`config.mk`:
```
export PLATFORM = ihp-sg13g2
export DESIGN_NAME = prog_loader
export DESIGN_NICKNAME = d
export VERILOG_FILES = /design/src/rtl/prog_loader_pkg.sv /design/src/rtl/prog_loader_wr_port.sv /design/src/rtl/prog_loader.sv
export SDC_FILE = /design/constraint.sdc
export NUM_CORES = 1
export LEC_CHECK = 0
export ABC_AREA = 1
export BUFFER_PORTS_ARGS = -buffer_cell sg13g2_buf_2
export CAP_MARGIN = 20
export CORE_MARGIN = 20
export CORE_UTILIZATION = 35
export DETAILED_ROUTE_END_ITERATION = 12
export GPL_TIMING_DRIVEN = 0
export HOLD_SLACK_MARGIN = 0.06
export SETUP_SLACK_MARGIN = 0.4
export SLEW_MARGIN = 25
export SYNTH_ARGS = -nofsm -noshare
export SYNTH_HDL_FRONTEND = slang
export SYNTH_SLANG_ARGS = --single-unit
export TNS_END_PERCENT = 1
```
`constraint.sdc`:
```
create_clock -name clk -period 0.95 [get_ports clk]
set_input_delay 0.0475 -clock clk [delete_from_list [all_inputs] [get_ports clk]]
set_output_delay 0.0475 -clock clk [all_outputs]
set_load 0.01 [all_outputs]
```
`src/rtl/prog_loader_pkg.sv`:
```
// Shared types and defaults for the boot-time program loader.
package prog_loader_pkg;

  localparam int ADDR_W_DEF   = 8;
  localparam int DATA_W_DEF   = 8;
  localparam int RST_HOLD_DEF = 4;

  typedef enum logic [2:0] {
    ST_LEN   = 3'd0,
    ST_DATA  = 3'd1,
    ST_CSUM  = 3'd2,
    ST_HOLD  = 3'd3,
    ST_RUN   = 3'd4,
    ST_ERROR = 3'd5
  } state_t;

  function automatic logic is_busy(input state_t s);
    return (s == ST_LEN) || (s == ST_DATA) || (s == ST_CSUM) || (s == ST_HOLD);
  endfunction

  function automatic logic takes_input(input state_t s);
    return (s == ST_LEN) || (s == ST_DATA) || (s == ST_CSUM);
  endfunction

endpackage

```
`src/rtl/prog_loader_wr_port.sv`:
```
// Registered memory write strobe: one mem_we pulse per accepted payload byte.
module loader_wr_port #(
  parameter int ADDR_W = 8,
  parameter int DATA_W = 8
) (
  input  logic              clk,
  input  logic              reset,
  input  logic              fire,
  input  logic [ADDR_W-1:0] addr,
  input  logic [DATA_W-1:0] wdata,
  output logic [ADDR_W-1:0] mem_addr,
  output logic [DATA_W-1:0] mem_wdata,
  output logic              mem_we
);

  logic [ADDR_W-1:0] addr_q, addr_d;
  logic [DATA_W-1:0] wdata_q, wdata_d;
  logic              we_q, we_d;

  always_comb begin
    we_d    = fire;
    addr_d  = fire ? addr  : addr_q;
    wdata_d = fire ? wdata : wdata_q;
  end

  always_ff @(posedge clk) begin
    if (!reset) begin
      we_q    <= 1'b0;
      addr_q  <= '0;
      wdata_q <= '0;
    end else begin
      we_q    <= we_d;
      addr_q  <= addr_d;
      wdata_q <= wdata_d;
    end
  end

  assign mem_we    = we_q;
  assign mem_addr  = addr_q;
  assign mem_wdata = wdata_q;

endmodule

```
`src/rtl/prog_loader.sv`:
```
// Length-prefixed program loader; holds the CPU in reset while filling memory from 0.
// Optional checksum trailer byte enabled by defining LOADER_CHECKSUM_EN.
//   state | meaning
//   LEN   | waiting for length byte (0 means full address space)
//   DATA  | writing payload bytes
//   CSUM  | waiting for checksum byte (LOADER_CHECKSUM_EN only)
//   HOLD  | keeping cpu_reset high for RST_HOLD cycles
//   RUN   | CPU released
//   ERROR | checksum mismatch, CPU kept in reset
module prog_loader
  import prog_loader_pkg::*;
#(
  parameter int ADDR_W   = ADDR_W_DEF,
  parameter int DATA_W   = DATA_W_DEF,
  parameter int RST_HOLD = RST_HOLD_DEF
) (
  input  logic              clk,
  input  logic              reset,
  input  logic [DATA_W-1:0] in_data,
  input  logic              in_valid,
  output logic              in_ready,
  input  logic              load_req,
  output logic [ADDR_W-1:0] mem_addr,
  output logic [DATA_W-1:0] mem_wdata,
  output logic              mem_we,
  output logic              cpu_reset,
  output logic              busy,
  output logic              done,
  output logic              err
);

  localparam logic [ADDR_W:0] REM_ONE   = (ADDR_W+1)'(1);
  localparam logic [ADDR_W:0] REM_FULL  = REM_ONE << ADDR_W;
  localparam logic [3:0]      HOLD_INIT = 4'(RST_HOLD - 1);

  state_t            state_q, state_d;
  logic [ADDR_W:0]   rem_q, rem_d;
  logic [ADDR_W-1:0] addr_q, addr_d;
  logic [ADDR_W-1:0] len_v;
  logic [3:0]        hold_q, hold_d;
  logic              in_ready_q, in_ready_d;
  logic              cpu_reset_q, cpu_reset_d;
  logic              busy_q, busy_d;
  logic              done_q, done_d;
  logic              accept, wr_fire;
`ifdef LOADER_CHECKSUM_EN
  logic [DATA_W-1:0] sum_q, sum_d;
  logic              err_q, err_d;
`endif

  assign accept = in_valid && in_ready_q;
  assign len_v  = ADDR_W'(in_data);

  always_comb begin
    state_d = state_q;
    rem_d   = rem_q;
    addr_d  = addr_q;
    hold_d  = hold_q;
    wr_fire = 1'b0;
`ifdef LOADER_CHECKSUM_EN
    sum_d   = sum_q;
`endif
    case (state_q)
      ST_LEN: begin
        if (accept) begin
          rem_d   = (len_v == '0) ? REM_FULL : {1'b0, len_v};
          addr_d  = '0;
          state_d = ST_DATA;
`ifdef LOADER_CHECKSUM_EN
          sum_d   = '0;
`endif
        end
      end
      ST_DATA: begin
        if (accept) begin
          wr_fire = 1'b1;
          addr_d  = addr_q + 1'b1;
          rem_d   = rem_q - REM_ONE;
`ifdef LOADER_CHECKSUM_EN
          sum_d   = sum_q + in_data;
          if (rem_q == REM_ONE) state_d = ST_CSUM;
`else
          if (rem_q == REM_ONE) begin
            state_d = ST_HOLD;
            hold_d  = HOLD_INIT;
          end
`endif
        end
      end
`ifdef LOADER_CHECKSUM_EN
      ST_CSUM: begin
        if (accept) begin
          if (in_data == sum_q) begin
            state_d = ST_HOLD;
            hold_d  = HOLD_INIT;
          end else begin
            state_d = ST_ERROR;
          end
        end
      end
`endif
      ST_HOLD: begin
        if (hold_q == '0) state_d = ST_RUN;
        else              hold_d  = hold_q - 1'b1;
      end
      ST_RUN, ST_ERROR: begin
        if (load_req) state_d = ST_LEN;
      end
      default: state_d = ST_LEN;
    endcase

    // Outputs are registered from the next state so they always match state_q.
    in_ready_d  = takes_input(state_d);
    cpu_reset_d = (state_d != ST_RUN);
    busy_d      = is_busy(state_d);
    done_d      = (state_d == ST_RUN);
`ifdef LOADER_CHECKSUM_EN
    err_d       = (state_d == ST_ERROR);
`endif
  end

  always_ff @(posedge clk) begin
    if (!reset) begin
      state_q     <= ST_LEN;
      rem_q       <= '0;
      addr_q      <= '0;
      hold_q      <= '0;
      in_ready_q  <= 1'b1;
      cpu_reset_q <= 1'b1;
      busy_q      <= 1'b1;
      done_q      <= 1'b0;
`ifdef LOADER_CHECKSUM_EN
      sum_q       <= '0;
      err_q       <= 1'b0;
`endif
    end else begin
      state_q     <= state_d;
      rem_q       <= rem_d;
      addr_q      <= addr_d;
      hold_q      <= hold_d;
      in_ready_q  <= in_ready_d;
      cpu_reset_q <= cpu_reset_d;
      busy_q      <= busy_d;
      done_q      <= done_d;
`ifdef LOADER_CHECKSUM_EN
      sum_q       <= sum_d;
      err_q       <= err_d;
`endif
    end
  end

  loader_wr_port #(
    .ADDR_W (ADDR_W),
    .DATA_W (DATA_W)
  ) u_wr_port (
    .clk       (clk),
    .reset     (reset),
    .fire      (wr_fire),
    .addr      (addr_q),
    .wdata     (in_data),
    .mem_addr  (mem_addr),
    .mem_wdata (mem_wdata),
    .mem_we    (mem_we)
  );

  assign in_ready  = in_ready_q;
  assign cpu_reset = cpu_reset_q;
  assign busy      = busy_q;
  assign done      = done_q;
`ifdef LOADER_CHECKSUM_EN
  assign err = err_q;
`else
  assign err = 1'b0;
`endif

endmodule

```
* Yosys cells after proc, flatten, opt, wreduce, memory -nomap -nowiden
Index checks and enable logic that the tools add are counted.
** Storage, ports and cells
- Output and inout port bits :: 22
- Word-level logic and storage cells :: 60
- Flip-flop bits (word level) :: 45
- Input port bits :: 12
** Operators by class
- Reduce and logical (&&, ||, !) cells :: 13
- Muxes and demuxes :: 19
- Equal/unequal tests :: 14
- Add/sub/neg operators :: 3
** Operators with widths (number)
- 2-to-1 mux 9 bit :: 3
- one-hot mux 9 bit (2 select lines) :: 1
- 2-to-1 mux 8 bit :: 2
- one-hot mux 8 bit (2 select lines) :: 1
- 2-to-1 mux 3 bit :: 5
- 2-to-1 mux 4 bit :: 3
- one-hot mux 3 bit (4 select lines) :: 1
- == test 3 x 2 -> 1 bit, second input constant :: 3
- == test 3 bit, second input constant :: 3
- == test 9 x 1 -> 1 bit, second input constant :: 1
- subtractor 9 x 1 -> 9 bit, second input constant :: 1
- adder 8 x 1 -> 8 bit, second input constant :: 1
- logical NOT 8 bit :: 1
- inequality test 2 bit, second input constant :: 4
- one-hot mux 4 bit (2 select lines) :: 1
- == test 3 x 1 -> 1 bit, second input constant :: 2
- logical NOT 3 bit :: 2
- logical NOT 4 bit :: 1
- AND reduction 4 bit :: 1
- nonzero test 2 bit :: 2
- subtractor 4 x 1 -> 4 bit, second input constant :: 1
- logical OR 1 bit :: 3
- inequality test 3 bit, second input constant :: 1
- AND reduction 3 bit :: 1
- other kinds (3) :: 4

* Logic depth before layout (Yosys ltp)
Gate-level depths: netlist (run 1).
- Word-level depth :: 8
- Mapped depth :: 8
- Gate-level depth less buffers :: 8

* By module
From an unflattened synthesis (run 1), not the netlist that was laid out.
** Second synthesis, totals
- Cells, all modules :: 319
- Area, all modules :: 4610.4 µm²
** Modules (own cells, without submodules)
- prog_loader :: cells an instance 197, sequential area each 1371.7 µm², area each 2808.7 µm², times used 1
- loader_wr_port :: cells an instance 122, sequential area each 832.8 µm², area each 1801.7 µm², times used 1

* Worst setup path after synthesis (run 1)
Ideal clock, no wire load.
- Path kind :: flip-flop to flip-flop
- Start :: register in_ready_q (netlist: in_ready)
- End :: register rem_q[1]
- Stages on the path, launching flop included :: 7
- Required time :: 824 ps
- Setup slack :: -40 ps
- Path buffers :: 2
- Arrival time :: 864 ps
- Period minus slack after synthesis :: 990 ps
- Setup time :: 126 ps
- Path through :: dfrbpq_1 nand2_1 nand2b_1 buf_1 buf_2 o21ai_1 a21oi_1
** Between the ends
- Cells in the longest elaborated chain, start to end :: 3
- Elaborated cells on any way between the ends :: 4
- Classes of those cells :: eq/ne: 2; reduce/logical: 2
** Ends and longest elaborated chain
- start: declaration :: line prog_loader.sv:41 : logic in_ready_q, in_ready_d;
- start signal: assignment :: line prog_loader.sv:141 : in_ready_q <= in_ready_d;
- logical AND 1 bit (*) :: line prog_loader.sv:51 : assign accept = in_valid && in_ready_q;
- inequality test 2 bit (no source line)
- AND reduction 3 bit (no source line) (*)
- end signal: assignment :: line prog_loader.sv:138 : rem_q <= rem_d;
- end: declaration :: line prog_loader.sv:37 : logic [ADDR_W:0] rem_q, rem_d;
Mark *: on every way between the ends. The rest lies on a longest branch, timed or not.
A chain may end at the register's enable or synchronous reset.

* Worst setup path after layout (run 1)
- Start :: register state_q[2]
- End :: register rem_q[1]
** Between the ends
- Cells in the longest elaborated chain, start to end :: 3
- Elaborated cells on any way between the ends :: 7
- Classes of those cells :: eq/ne: 3; mux: 1; reduce/logical: 3
** Ends and longest elaborated chain
- start: declaration :: line prog_loader.sv:36 : state_t state_q, state_d;
- start signal: assignment :: line prog_loader.sv:137 : state_q <= state_d;
- == test 3 x 1 -> 1 bit or logical NOT 3 bit (tied branches) :: line prog_loader.sv:63 : case (state_q)
- inequality test 2 bit (no source line) or nonzero test 2 bit (tied branches)
- AND reduction 3 bit (no source line)
Several ways; a longest one is shown, not always the timed one.

==> impl_results.md, run 1 <==
- Status: complete, but fails checks
- Failing checks: negative setup slack
- Slew Limit Fails: 0
- Total Routing Usage GR: 5.37%
- FF+latch count, synth: 45
- Overall die height: ~150 um
- FMAX: between 0.9 and 1 GHz
- Number of port buffers: 31
- Tmin final: 1.10 ns
- Max cap viols: 0
- DP HPWL: ~5.8 mm
- CP Class: reg -> reg
- Share of cells above drive strength 1: slightly below 30%
- Final nets: 398
- Critical Path Start: state_q[2]
- Yosys cell types: 24
- Relative slew slack: about nine tenths
- CP endpoint: rem_q[1]
- Final setup fails: 26
- Largest net degree at the start of global routing: 9
- Pins over their fanout limit: 0
- GP Congestion: around 0.5
- Synthesis Warnings: 1
- Leak: 352 nW
- Die width: ~150 um
- Area growth, synth to finish: 42.8%
- R2r worst-path depth: 10
- Hold Path Class: in -> reg
- Endpoint type of the worst setup path: register
- Die area: between 0.02 and 0.025 mm^2
- Worst slew pin tran: 0.219 ns
- Worst-path clk slew: 0.05 ns
- Clk buf depth: 2
- Post-Syn Area: around 0.0039 mm^2
- Xor-xnor portion of the synthesized cell area: less than 1%
- Initial DRC Count: between 100 and 150
- Core ar.: 0.0107 mm^2
- Final setup margin: -0.153 ns
- Post-DRT Antenna Nets: 0
- RSZ-0062 raised after global routing: true
- Clock latency on the worst-skew pair: 0.23 ns
- Most common cell after layout, fill and taps aside: tiehi
- RR Startpoint: state_q[2]
- Inserted Clock Buffers: 9
- Crit-path max FO: 3
- Vias per std cell: 5.30
- Power consumption: between 3 and 4 mW
- Tcrit/Tclk final: 116%
- DRT Pass-1 Iters: 4
- Post-DP Area: approximately 0.0046 mm^2
- Tap cells: 0
- Diode count: 0
- Fillers: 630
- Post-route cell area: between 0.005 and 0.006 mm^2
- Ports: 34
- Main combinational cell family by area after synthesis: simple AND/OR/NAND/NOR gates
- Global route total overflow: 0
- Via count: 2,072
- CTS H-tree depth: 3
- Post-synthesis mux area share: 0%
- Vias in the first global route: between 2,000 and 2,500
- Cell row count: 27
- Post-Place Worst Slack: -0.414 ns
- Skew final: around 0.010 ns
- Register area share after synthesis: 56.7%
- Worst slack on hold paths: approximately 0.1 ns
- VDD IR max: ~8.7 mV
- Compound-Gate Fraction of Synth Area: between 10% and 20%
- Initial core utilization: 36.2%
- R2r endpoint: rem_q[1]
- Clock root buffer: buf_4
- First-pass GRT wire length: 12.9 mm
- # DRC: 0
- Crit path DAT: 1.21 ns
- Flop-to-flop setup slack: -0.15 ns
- PD cells: slightly above 700 mW/mm^2
- Avg Cell Area, Syn: approximately 16 um^2
- CTS tree: built
- Most frequent cells in the layout: tiehi, buf_2, a21oi_1, inv_1
- Cells after Synth: ~250
- Crit start category: register
- Drt total wl: between 8 and 9 mm
- Initial antenna violation count: 0
- Clk sink count: 45
- Drt wl/cell: 21.2 um
- Area share of and/or/nand/nor cells after synthesis: 19.0%
- CP required: about 1.1 ns
- Hold Fails Final Rpt: 0
[routing by layer]
layer   global-route usage [%]  vias up  share of wire (%)  routed length [um]
Metal5                       0        -                  0                   0
Metal4                       0        0                2.2                 182
Metal3                    9.10       46                 44                3670
Metal2                    12.8      918                 54                4450
Metal1                       -     1108                  -                   -
[how the worst min path moves through the flow]
stage	start	to	slack, ns	cells past startpoint
floorplan	in_data[0]	u_wr_port.mem_wdata[0]	0.16	2
global route	in_data[5]	rem_q[5]	0.11	5
CTS	in_data[0]	rem_q[0]	0.07	3
global placement	in_data[0]	u_wr_port.mem_wdata[0]	0.24	3
detailed placement	reset	u_wr_port.mem_addr[6]	0.25	3
finish	reset	u_wr_port.mem_addr[5]	0.10	4
[kinds of logic (layout without fill, tap and decap cells)]
logic type | Yosys count | count (layout)
simple gates | 85 | 85
xor+xnor | 1 | 1
flops | 45 | 45
compound gates | 72 | 72
buf+inv | 43 | 142
other cells | 2 | 46
[metrics by stage]
| stage | util [%] | cells | setup TNS, ns |
|---|---|---|---|
| floorplan | - | 292 | -0.0938 |
| global placement | 41.9 | 323 | -5.70 |
| detailed placement | 42.5 | 332 | -11.99 |
| CTS | 50.1 | 390 | -0.633 |
| global route | 51.8 | 391 | -3.38 |
| finish | 51.8 | 391 | -1.27 |
[worst max-delay path: stages (launching register included)]
cell and delay (ns):
dfrbpq_2 0.19, nor2_2 0.08, nand2_2 0.09, buf_1 0.09
buf_2 0.07, buf_1 0.07, buf_2 0.07, buf_1 0.06
buf_1 0.06, a21o_1 0.13, a21oi_2 0.07
[final cells by class]
cell class / count / area (um^2) / area share (%)
Buffer: 8 / 79.8 / 1.44
Clock buffer: 13 / 160 / 2.88
Multi-Input combinational cell: 158 / 1540 / 27.8
Inverter: 35 / 209 / 3.76
Timing Repair Buffer: 83 / 978 / 17.6
Clock inverter: 3 / 16.3 / 0.294
Tie cell: 46 / 334 / 6.01
Sequential cell: 45 / 2230 / 40.2
[synthesized netlist by cell type]
library cell / count / share of area (%)
buf_2: 2 / 0.47
nor3_1: 17 / 4.0
buf_1: 6 / 1.1
nand3b_1: 1 / 0.33
a21oi_1: 38 / 8.9
o21ai_1: 31 / 7.2
nor2_1: 17 / 3.2
nor3_2: 1 / 0.42
nor4_2: 1 / 0.56
inv_1: 35 / 4.9
and3_1: 1 / 0.33
nand2_1: 25 / 4.7
a21o_1: 2 / 0.65
nand2_2: 2 / 0.56
nor2_2: 2 / 0.56
xnor2_1: 1 / 0.37
tiehi: 1 / 0.19
dfrbpq_1: 45 / 57
a22oi_1: 1 / 0.28
tielo: 1 / 0.19
nand4_1: 4 / 1.1
nor2b_2: 1 / 0.33
nand3_1: 12 / 2.8
nand2b_1: 1 / 0.23
[flip-flops by register name, summed over array words and instances, names as in the netlist]
signal,cells
rem_q,9
addr_q,8
u_wr_port.mem_addr,8
u_wr_port.mem_wdata,8
hold_q,4
state_q,3
busy,1
cpu_reset,1
done,1
in_ready,1
u_wr_port.mem_we,1
[report_power, final]
| part | switching, mW | internal (mW) |
|---|---|---|
| logic | 0.226 | 0.203 |
| registers | 0.0426 | 2.64 |
| clock network | 0.433 | 0.405 |
[timing repair]
action / CTS / global route
resized for setup: 47 / 32
setup buffers: 32 / 0
hold buffers: 10 / 1
pin swaps: 17 / 11
hold endpoints to repair: 10 / 1
setup endpoints to repair: 63 / 66
Power figures use the tool's default switching activity.
==> run 2, diff against run 1 <==
--- a/config.mk
+++ b/config.mk
@@ -11,7 +11,6 @@
 export CORE_MARGIN = 20
 export CORE_UTILIZATION = 35
 export DETAILED_ROUTE_END_ITERATION = 12
-export GPL_TIMING_DRIVEN = 0
 export HOLD_SLACK_MARGIN = 0.06
 export SETUP_SLACK_MARGIN = 0.4
 export SLEW_MARGIN = 25
==> impl_results.md, run 2 (same netlist as run 1, synthesis figures left out) <==
- Clock latency on the worst-skew pair: 0.24 ns
- Clock root buffer: buf_4
- Top reg by flops: rem_q
- Diode count: 0
- First-pass GRT wire length: approximately 12 mm
- Largest net degree at the start of global routing: 9
- Vias in the first global route: approximately 2,100
- Cell row count: 27
- Initial DRC Count: 96
- Post-route cell area: approximately 0.0056 mm^2
- Drt wl/cell: between 15 and 20 um
- Post-DRT Antenna Nets: 0
- Relative slew slack: between 90 and 100%
- Core Util, Final: 52.2%
- CTS H-tree depth: 3
- Core ar.: between 0.01 and 0.015 mm^2
- VDD IR max: 11.3 mV
- Crit-path max FO: 4
- Drt total wl: roughly 7.6 mm
- Post-Place Worst Slack: -0.117 ns
- Status: complete, but fails checks
- Via count: 1,993
- Worst slew pin tran: around 0.17 ns
- Crit path DAT: approximately 1.1 ns
- Most frequent cells in the layout: tiehi, buf_1, inv_1, dfrbpq_1
- Hold depth: 3
- Tcrit/Tclk final: 104%
- CP Class: reg -> reg
- Leak: around 350 nW
- Post-DP Area: about 0.0049 mm^2
- # DRC: 0
- Hold Crit Start: reset
- Area growth, synth to finish: 44.0%
- Total Routing Usage GR: under 10%
- Pins over their fanout limit: 0
- Tmin final: ~1 ns
- Vias per std cell: 5.02
- Clk sink count: 45
- Final nets: ~410
- Failing checks: negative setup slack
- R2r endpoint: hold_q[2]
- PD cells: ~700 mW/mm^2
- Crit start category: register
- Hold Fails Final Rpt: 0
- Skew final: between 0.007 and 0.008 ns
- Endpoint type of the worst setup path: register
- CP required: about 1.1 ns
- Tap cells: 0
- Overall die height: approximately 150 um
- R2r worst-path depth: 9
- Final setup fails: 17
- Initial antenna violation count: 0
- FMAX: between 1 and 1.5 GHz
- Initial core utilization: between 30 and 40%
- Hold Buf Count CTS: 8
- Worst-path clk slew: roughly 0.05 ns
- Slew Limit Fails: 0
- Max cap viols: 0
- Final setup margin: -0.0381 ns
- DRT Pass-1 Iters: 4
- Setup TNS: -0.190 ns
- Number of port buffers: 32
- Inserted Clock Buffers: 9
- Die area: between 0.02 and 0.025 mm^2
- RR Startpoint: state_q[1]
- Worst slack on hold paths: 0.0340 ns
- GP Congestion: 0.497
- Clk buf depth: 2
- Flop-to-flop setup slack: -0.04 ns
- Hold Path Class: in -> reg
- DP HPWL: 5.89 mm
- Ports: 34
- Hold-critical path endpoint: u_wr_port.mem_wdata[1]
- Share of cells above drive strength 1: a little over a quarter
- Max reg flops: 9
- Die width: 145 um
- CTS tree: built
- RSZ-0062 raised after global routing: true
- Global route total overflow: 0
==> run 2: cell types whose count changed in the layout (fill, tap and decap cells not counted), moves of 4 or more <==
cell   delta
buf_2    -11
buf_8     +4
inv_1     +4
buf_1    +14
==> run 2: per-layer routing <==
metal	vias to the layer above	GRT usage, %	wire (um)
Metal1	1119	-	-
Metal3	16	8.62	3460
Metal5	-	0	0
Metal2	858	11.8	4100
Metal4	0	0	71
==> run 2: area by class of cell <==
type	instances	area [um^2]
timing repair buffer	101	1130
sequential	45	2230
tie	46	334
fill	622	5130
multi-input combinational	158	1560
clock buffer	9	131
clock inverter	3	16.3
inverter	35	198
==> run 2: critical path: stages, from the launching register on <==
cell and delay, ns:
dfrbpq_2 0.19, nor2_2 0.09, nand2_2 0.10, nor2b_2 0.07, nand4_1 0.11, buf_4 0.11
nand2_2 0.05, nand2_1 0.06, nand2_1 0.04, a21oi_1 0.05
==> run 2: power by group <==
group	internal, mW	switching (mW)
combinational	0.220	0.232
clock	0.358	0.420
sequential	2.64	0.0363
==> run 2: how the worst max path moves through the flow <==
stage | start | endpoint | depth (start not counted)
5_1_grt | state_q[1] | hold_q[1] | 8
6_report | state_q[1] | hold_q[2] | 9
3_3_place_gp | in_ready | rem_q[5] | 7
2_1_floorplan | state_q[2] | hold_q[2] | 8
3_5_place_dp | in_ready | rem_q[4] | 7
4_1_cts | state_q[2] | hold_q[2] | 9
==> run 2: repair_timing <==
item                                    CTS  global route
hold endpoints to repair                 11             3
endpoints found under the setup margin   66            66
pin swaps                                 7             6
gates resized for setup                  28            32
setup buffers                             2             2
==> run 2: through the flow <==
stage / power (mW) / std cells
final: 3.91 / 397
after global routing: 4.05 / 397
after floorplan: 2.88 / 292
after CTS: 3.88 / 395
after global placement: 3.03 / 373
after detailed placement: 3.04 / 373
==> run 3, diff against run 2 <==
--- a/config.mk
+++ b/config.mk
@@ -8,10 +8,12 @@
 export ABC_AREA = 1
 export BUFFER_PORTS_ARGS = -buffer_cell sg13g2_buf_2
 export CAP_MARGIN = 20
+export CORE_ASPECT_RATIO = 0.8
 export CORE_MARGIN = 20
-export CORE_UTILIZATION = 35
+export CORE_UTILIZATION = 51
 export DETAILED_ROUTE_END_ITERATION = 12
 export HOLD_SLACK_MARGIN = 0.06
+export PLACE_DENSITY = 0.77
 export SETUP_SLACK_MARGIN = 0.4
 export SLEW_MARGIN = 25
 export SYNTH_ARGS = -nofsm -noshare
==> impl_results.md, run 3 (same netlist as run 1, synthesis figures left out) <==
- Worst slew pin tran: around 0.21 ns
- Critical path depth: 8
- Core ar.: 0.00700 mm^2
- VDD IR max: roughly 7.4 mV
- PD cells: roughly 700 mW/mm^2
- Crit path buffers/inverters: 0
- R2r worst-path depth: 8
- DP HPWL: 5.88 mm
- Initial antenna violation count: 0
- Global route total overflow: 0
- Most frequent cells in the layout: tiehi, buf_1, a21oi_1, buf_2, inv_1
- Cell row count: 19
- Crit start category: register
- Post-route cell area: between 0.005 and 0.006 mm^2
- RR Startpoint: state_q[1]
- Initial core utilization: between 50 and 60%
- Die width: 138 um
- Relative slew slack: around nine tenths
- GP Congestion: between 0.5 and 0.6
- Overall die height: approximately 120 um
- Initial DRC Count: 134
- Non-Filler Instances: ~400
- Post-DP Area: 0.00493 mm^2
- Crit path DAT: about 1.2 ns
- Clock root buffer: buf_4
- Failing checks: negative setup slack
- RSZ-0062 raised after global routing: true
- Clock latency on the worst-skew pair: approximately 0.23 ns
- FMAX: between 0.9 and 1 GHz
- DRT Pass-1 Iters: 4
- Final setup fails: 21
- Ports: 34
- CP endpoint: hold_q[2]
- Largest net degree at the start of global routing: 9
- Clk sink count: 45
- Drt total wl: around 8.5 mm
- CP Class: reg -> reg
- First-pass GRT wire length: between 10 and 15 mm
- Tmin final: ~1.0 ns
- Skew final: 0.00652 ns
- Power consumption: between 3 and 4 mW
- Placed cells: roughly 380
- Leak: ~130 nW
- Diode count: 0
- Most common cell after layout, fill and taps aside: tiehi
- Tcrit/Tclk final: 109%
- Share of cells above drive strength 1: 27.9%
- R2r endpoint: hold_q[2]
- Max cap viols: 0
- Crit-path max FO: 4
- Flop-to-flop setup slack: -0.09 ns
- Post-DRT Antenna Nets: 0
- Area growth, synth to finish: 45.2%
- Top reg by flops: rem_q
- Largest delay share family, worst path: simple AND/OR/NAND/NOR gates
- # DRC: 0
- Fillers: about 280
- Hold Fails Final Rpt: 0
- Inserted Clock Buffers: 9
- Die area: approximately 0.016 mm^2
- CTS tree: built
- Number of port buffers: 32
- Via count: between 2,000 and 2,500
- CTS H-tree depth: 3
- Pins over their fanout limit: 0
- Clk buf depth: 2
- Crit-path slowest cell: nand4_1
- Total Routing Usage GR: 7.05%
- Final setup margin: -0.0878 ns
- Vias per std cell: 5.32
- Core Util, Final: approximately four fifths
- Slew Limit Fails: 0
- Status: complete, but fails checks
- CP cell instances: nor2_2 > nand2_2 > nor2b_2 > nand4_1 > nand2_2 > nand2_1 > nand2_1 > a21oi_1
- Drt wl/cell: 21.1 um
- Vias in the first global route: 2,119
- Critical Path Start: state_q[1]
- Final nets: between 400 and 500
- Max reg flops: 9
- Slowest stage delay, CP: 0.21 ns
- Worst-path clk slew: approximately 0.040 ns
- Hold Path Class: in -> reg
- Tap cells: 0
- Endpoint type of the worst setup path: register
- CP required: between 1 and 1.5 ns
[run 3: metrics by stage]
| step | setup slack (ns) | hold slack (ns) | setup TNS, ns |
|---|---|---|---|
| after detailed placement | -0.133 | 0.237 | -1.26 |
| after global routing | -0.143 | 0.0427 | -2.44 |
| after global placement | -0.103 | 0.236 | -1.04 |
| after CTS | -0.105 | 0.0262 | -0.929 |
| final | -0.0878 | 0.0423 | -0.658 |
| after floorplan | -0.0262 | 0.159 | -0.0938 |
[run 3: worst reg2reg max path, stage by stage (launching register included)]
cell	delay, ns
dfrbpq_2	0.19
nor2_2	0.09
nand2_2	0.09
nor2b_2	0.07
nand4_1	0.21
nand2_2	0.11
nand2_1	0.06
nand2_1	0.04
a21oi_1	0.06
[run 3: worst min-delay path by stage]
stage	start	to	slack, ns	cells past startpoint
floorplan	in_data[0]	u_wr_port.mem_wdata[0]	0.16	2
global placement	in_data[6]	u_wr_port.mem_wdata[6]	0.24	3
detailed placement	in_data[6]	u_wr_port.mem_wdata[6]	0.24	3
CTS	reset	u_wr_port.mem_wdata[6]	0.03	3
global route	reset	u_wr_port.mem_wdata[2]	0.04	3
finish	reset	u_wr_port.mem_wdata[6]	0.04	3
[run 3: report_power, final]
group	switching (mW)	internal, mW	total, mW
Clock	0.400	0.357	0.758
Combinational	0.240	0.218	0.458
Sequential	0.0383	2.65	2.68
[run 3: cell type report]
| cell class | instances | area (um^2) | area share [%] |
|---|---|---|---|
| Sequential cell | 45 | 2230 | 39.6 |
| Multi-Input combinational cell | 158 | 1530 | 27.2 |
| Timing Repair Buffer | 105 | 1190 | 21.1 |
| Tie cell | 46 | 334 | 5.91 |
| Inverter | 35 | 205 | 3.63 |
| Clock buffer | 9 | 131 | 2.31 |
| Clock inverter | 3 | 16.3 | 0.289 |
[run 3: timing repair]
action	4_1_cts	5_1_grt
hold buffers	9	1
setup endpoints to repair	62	66
endpoints found under the hold margin	9	5
pin swaps	14	9
resized for setup	25	45
setup buffers	3	1
[run 3: metal layers]
layer	vias to the layer above	wire length, um	track usage [%]
Metal1	1133	-	-
Metal2	915	4410	17.1
Metal3	79	3630	11.8
Metal4	7	378	0
Metal5	-	54	0
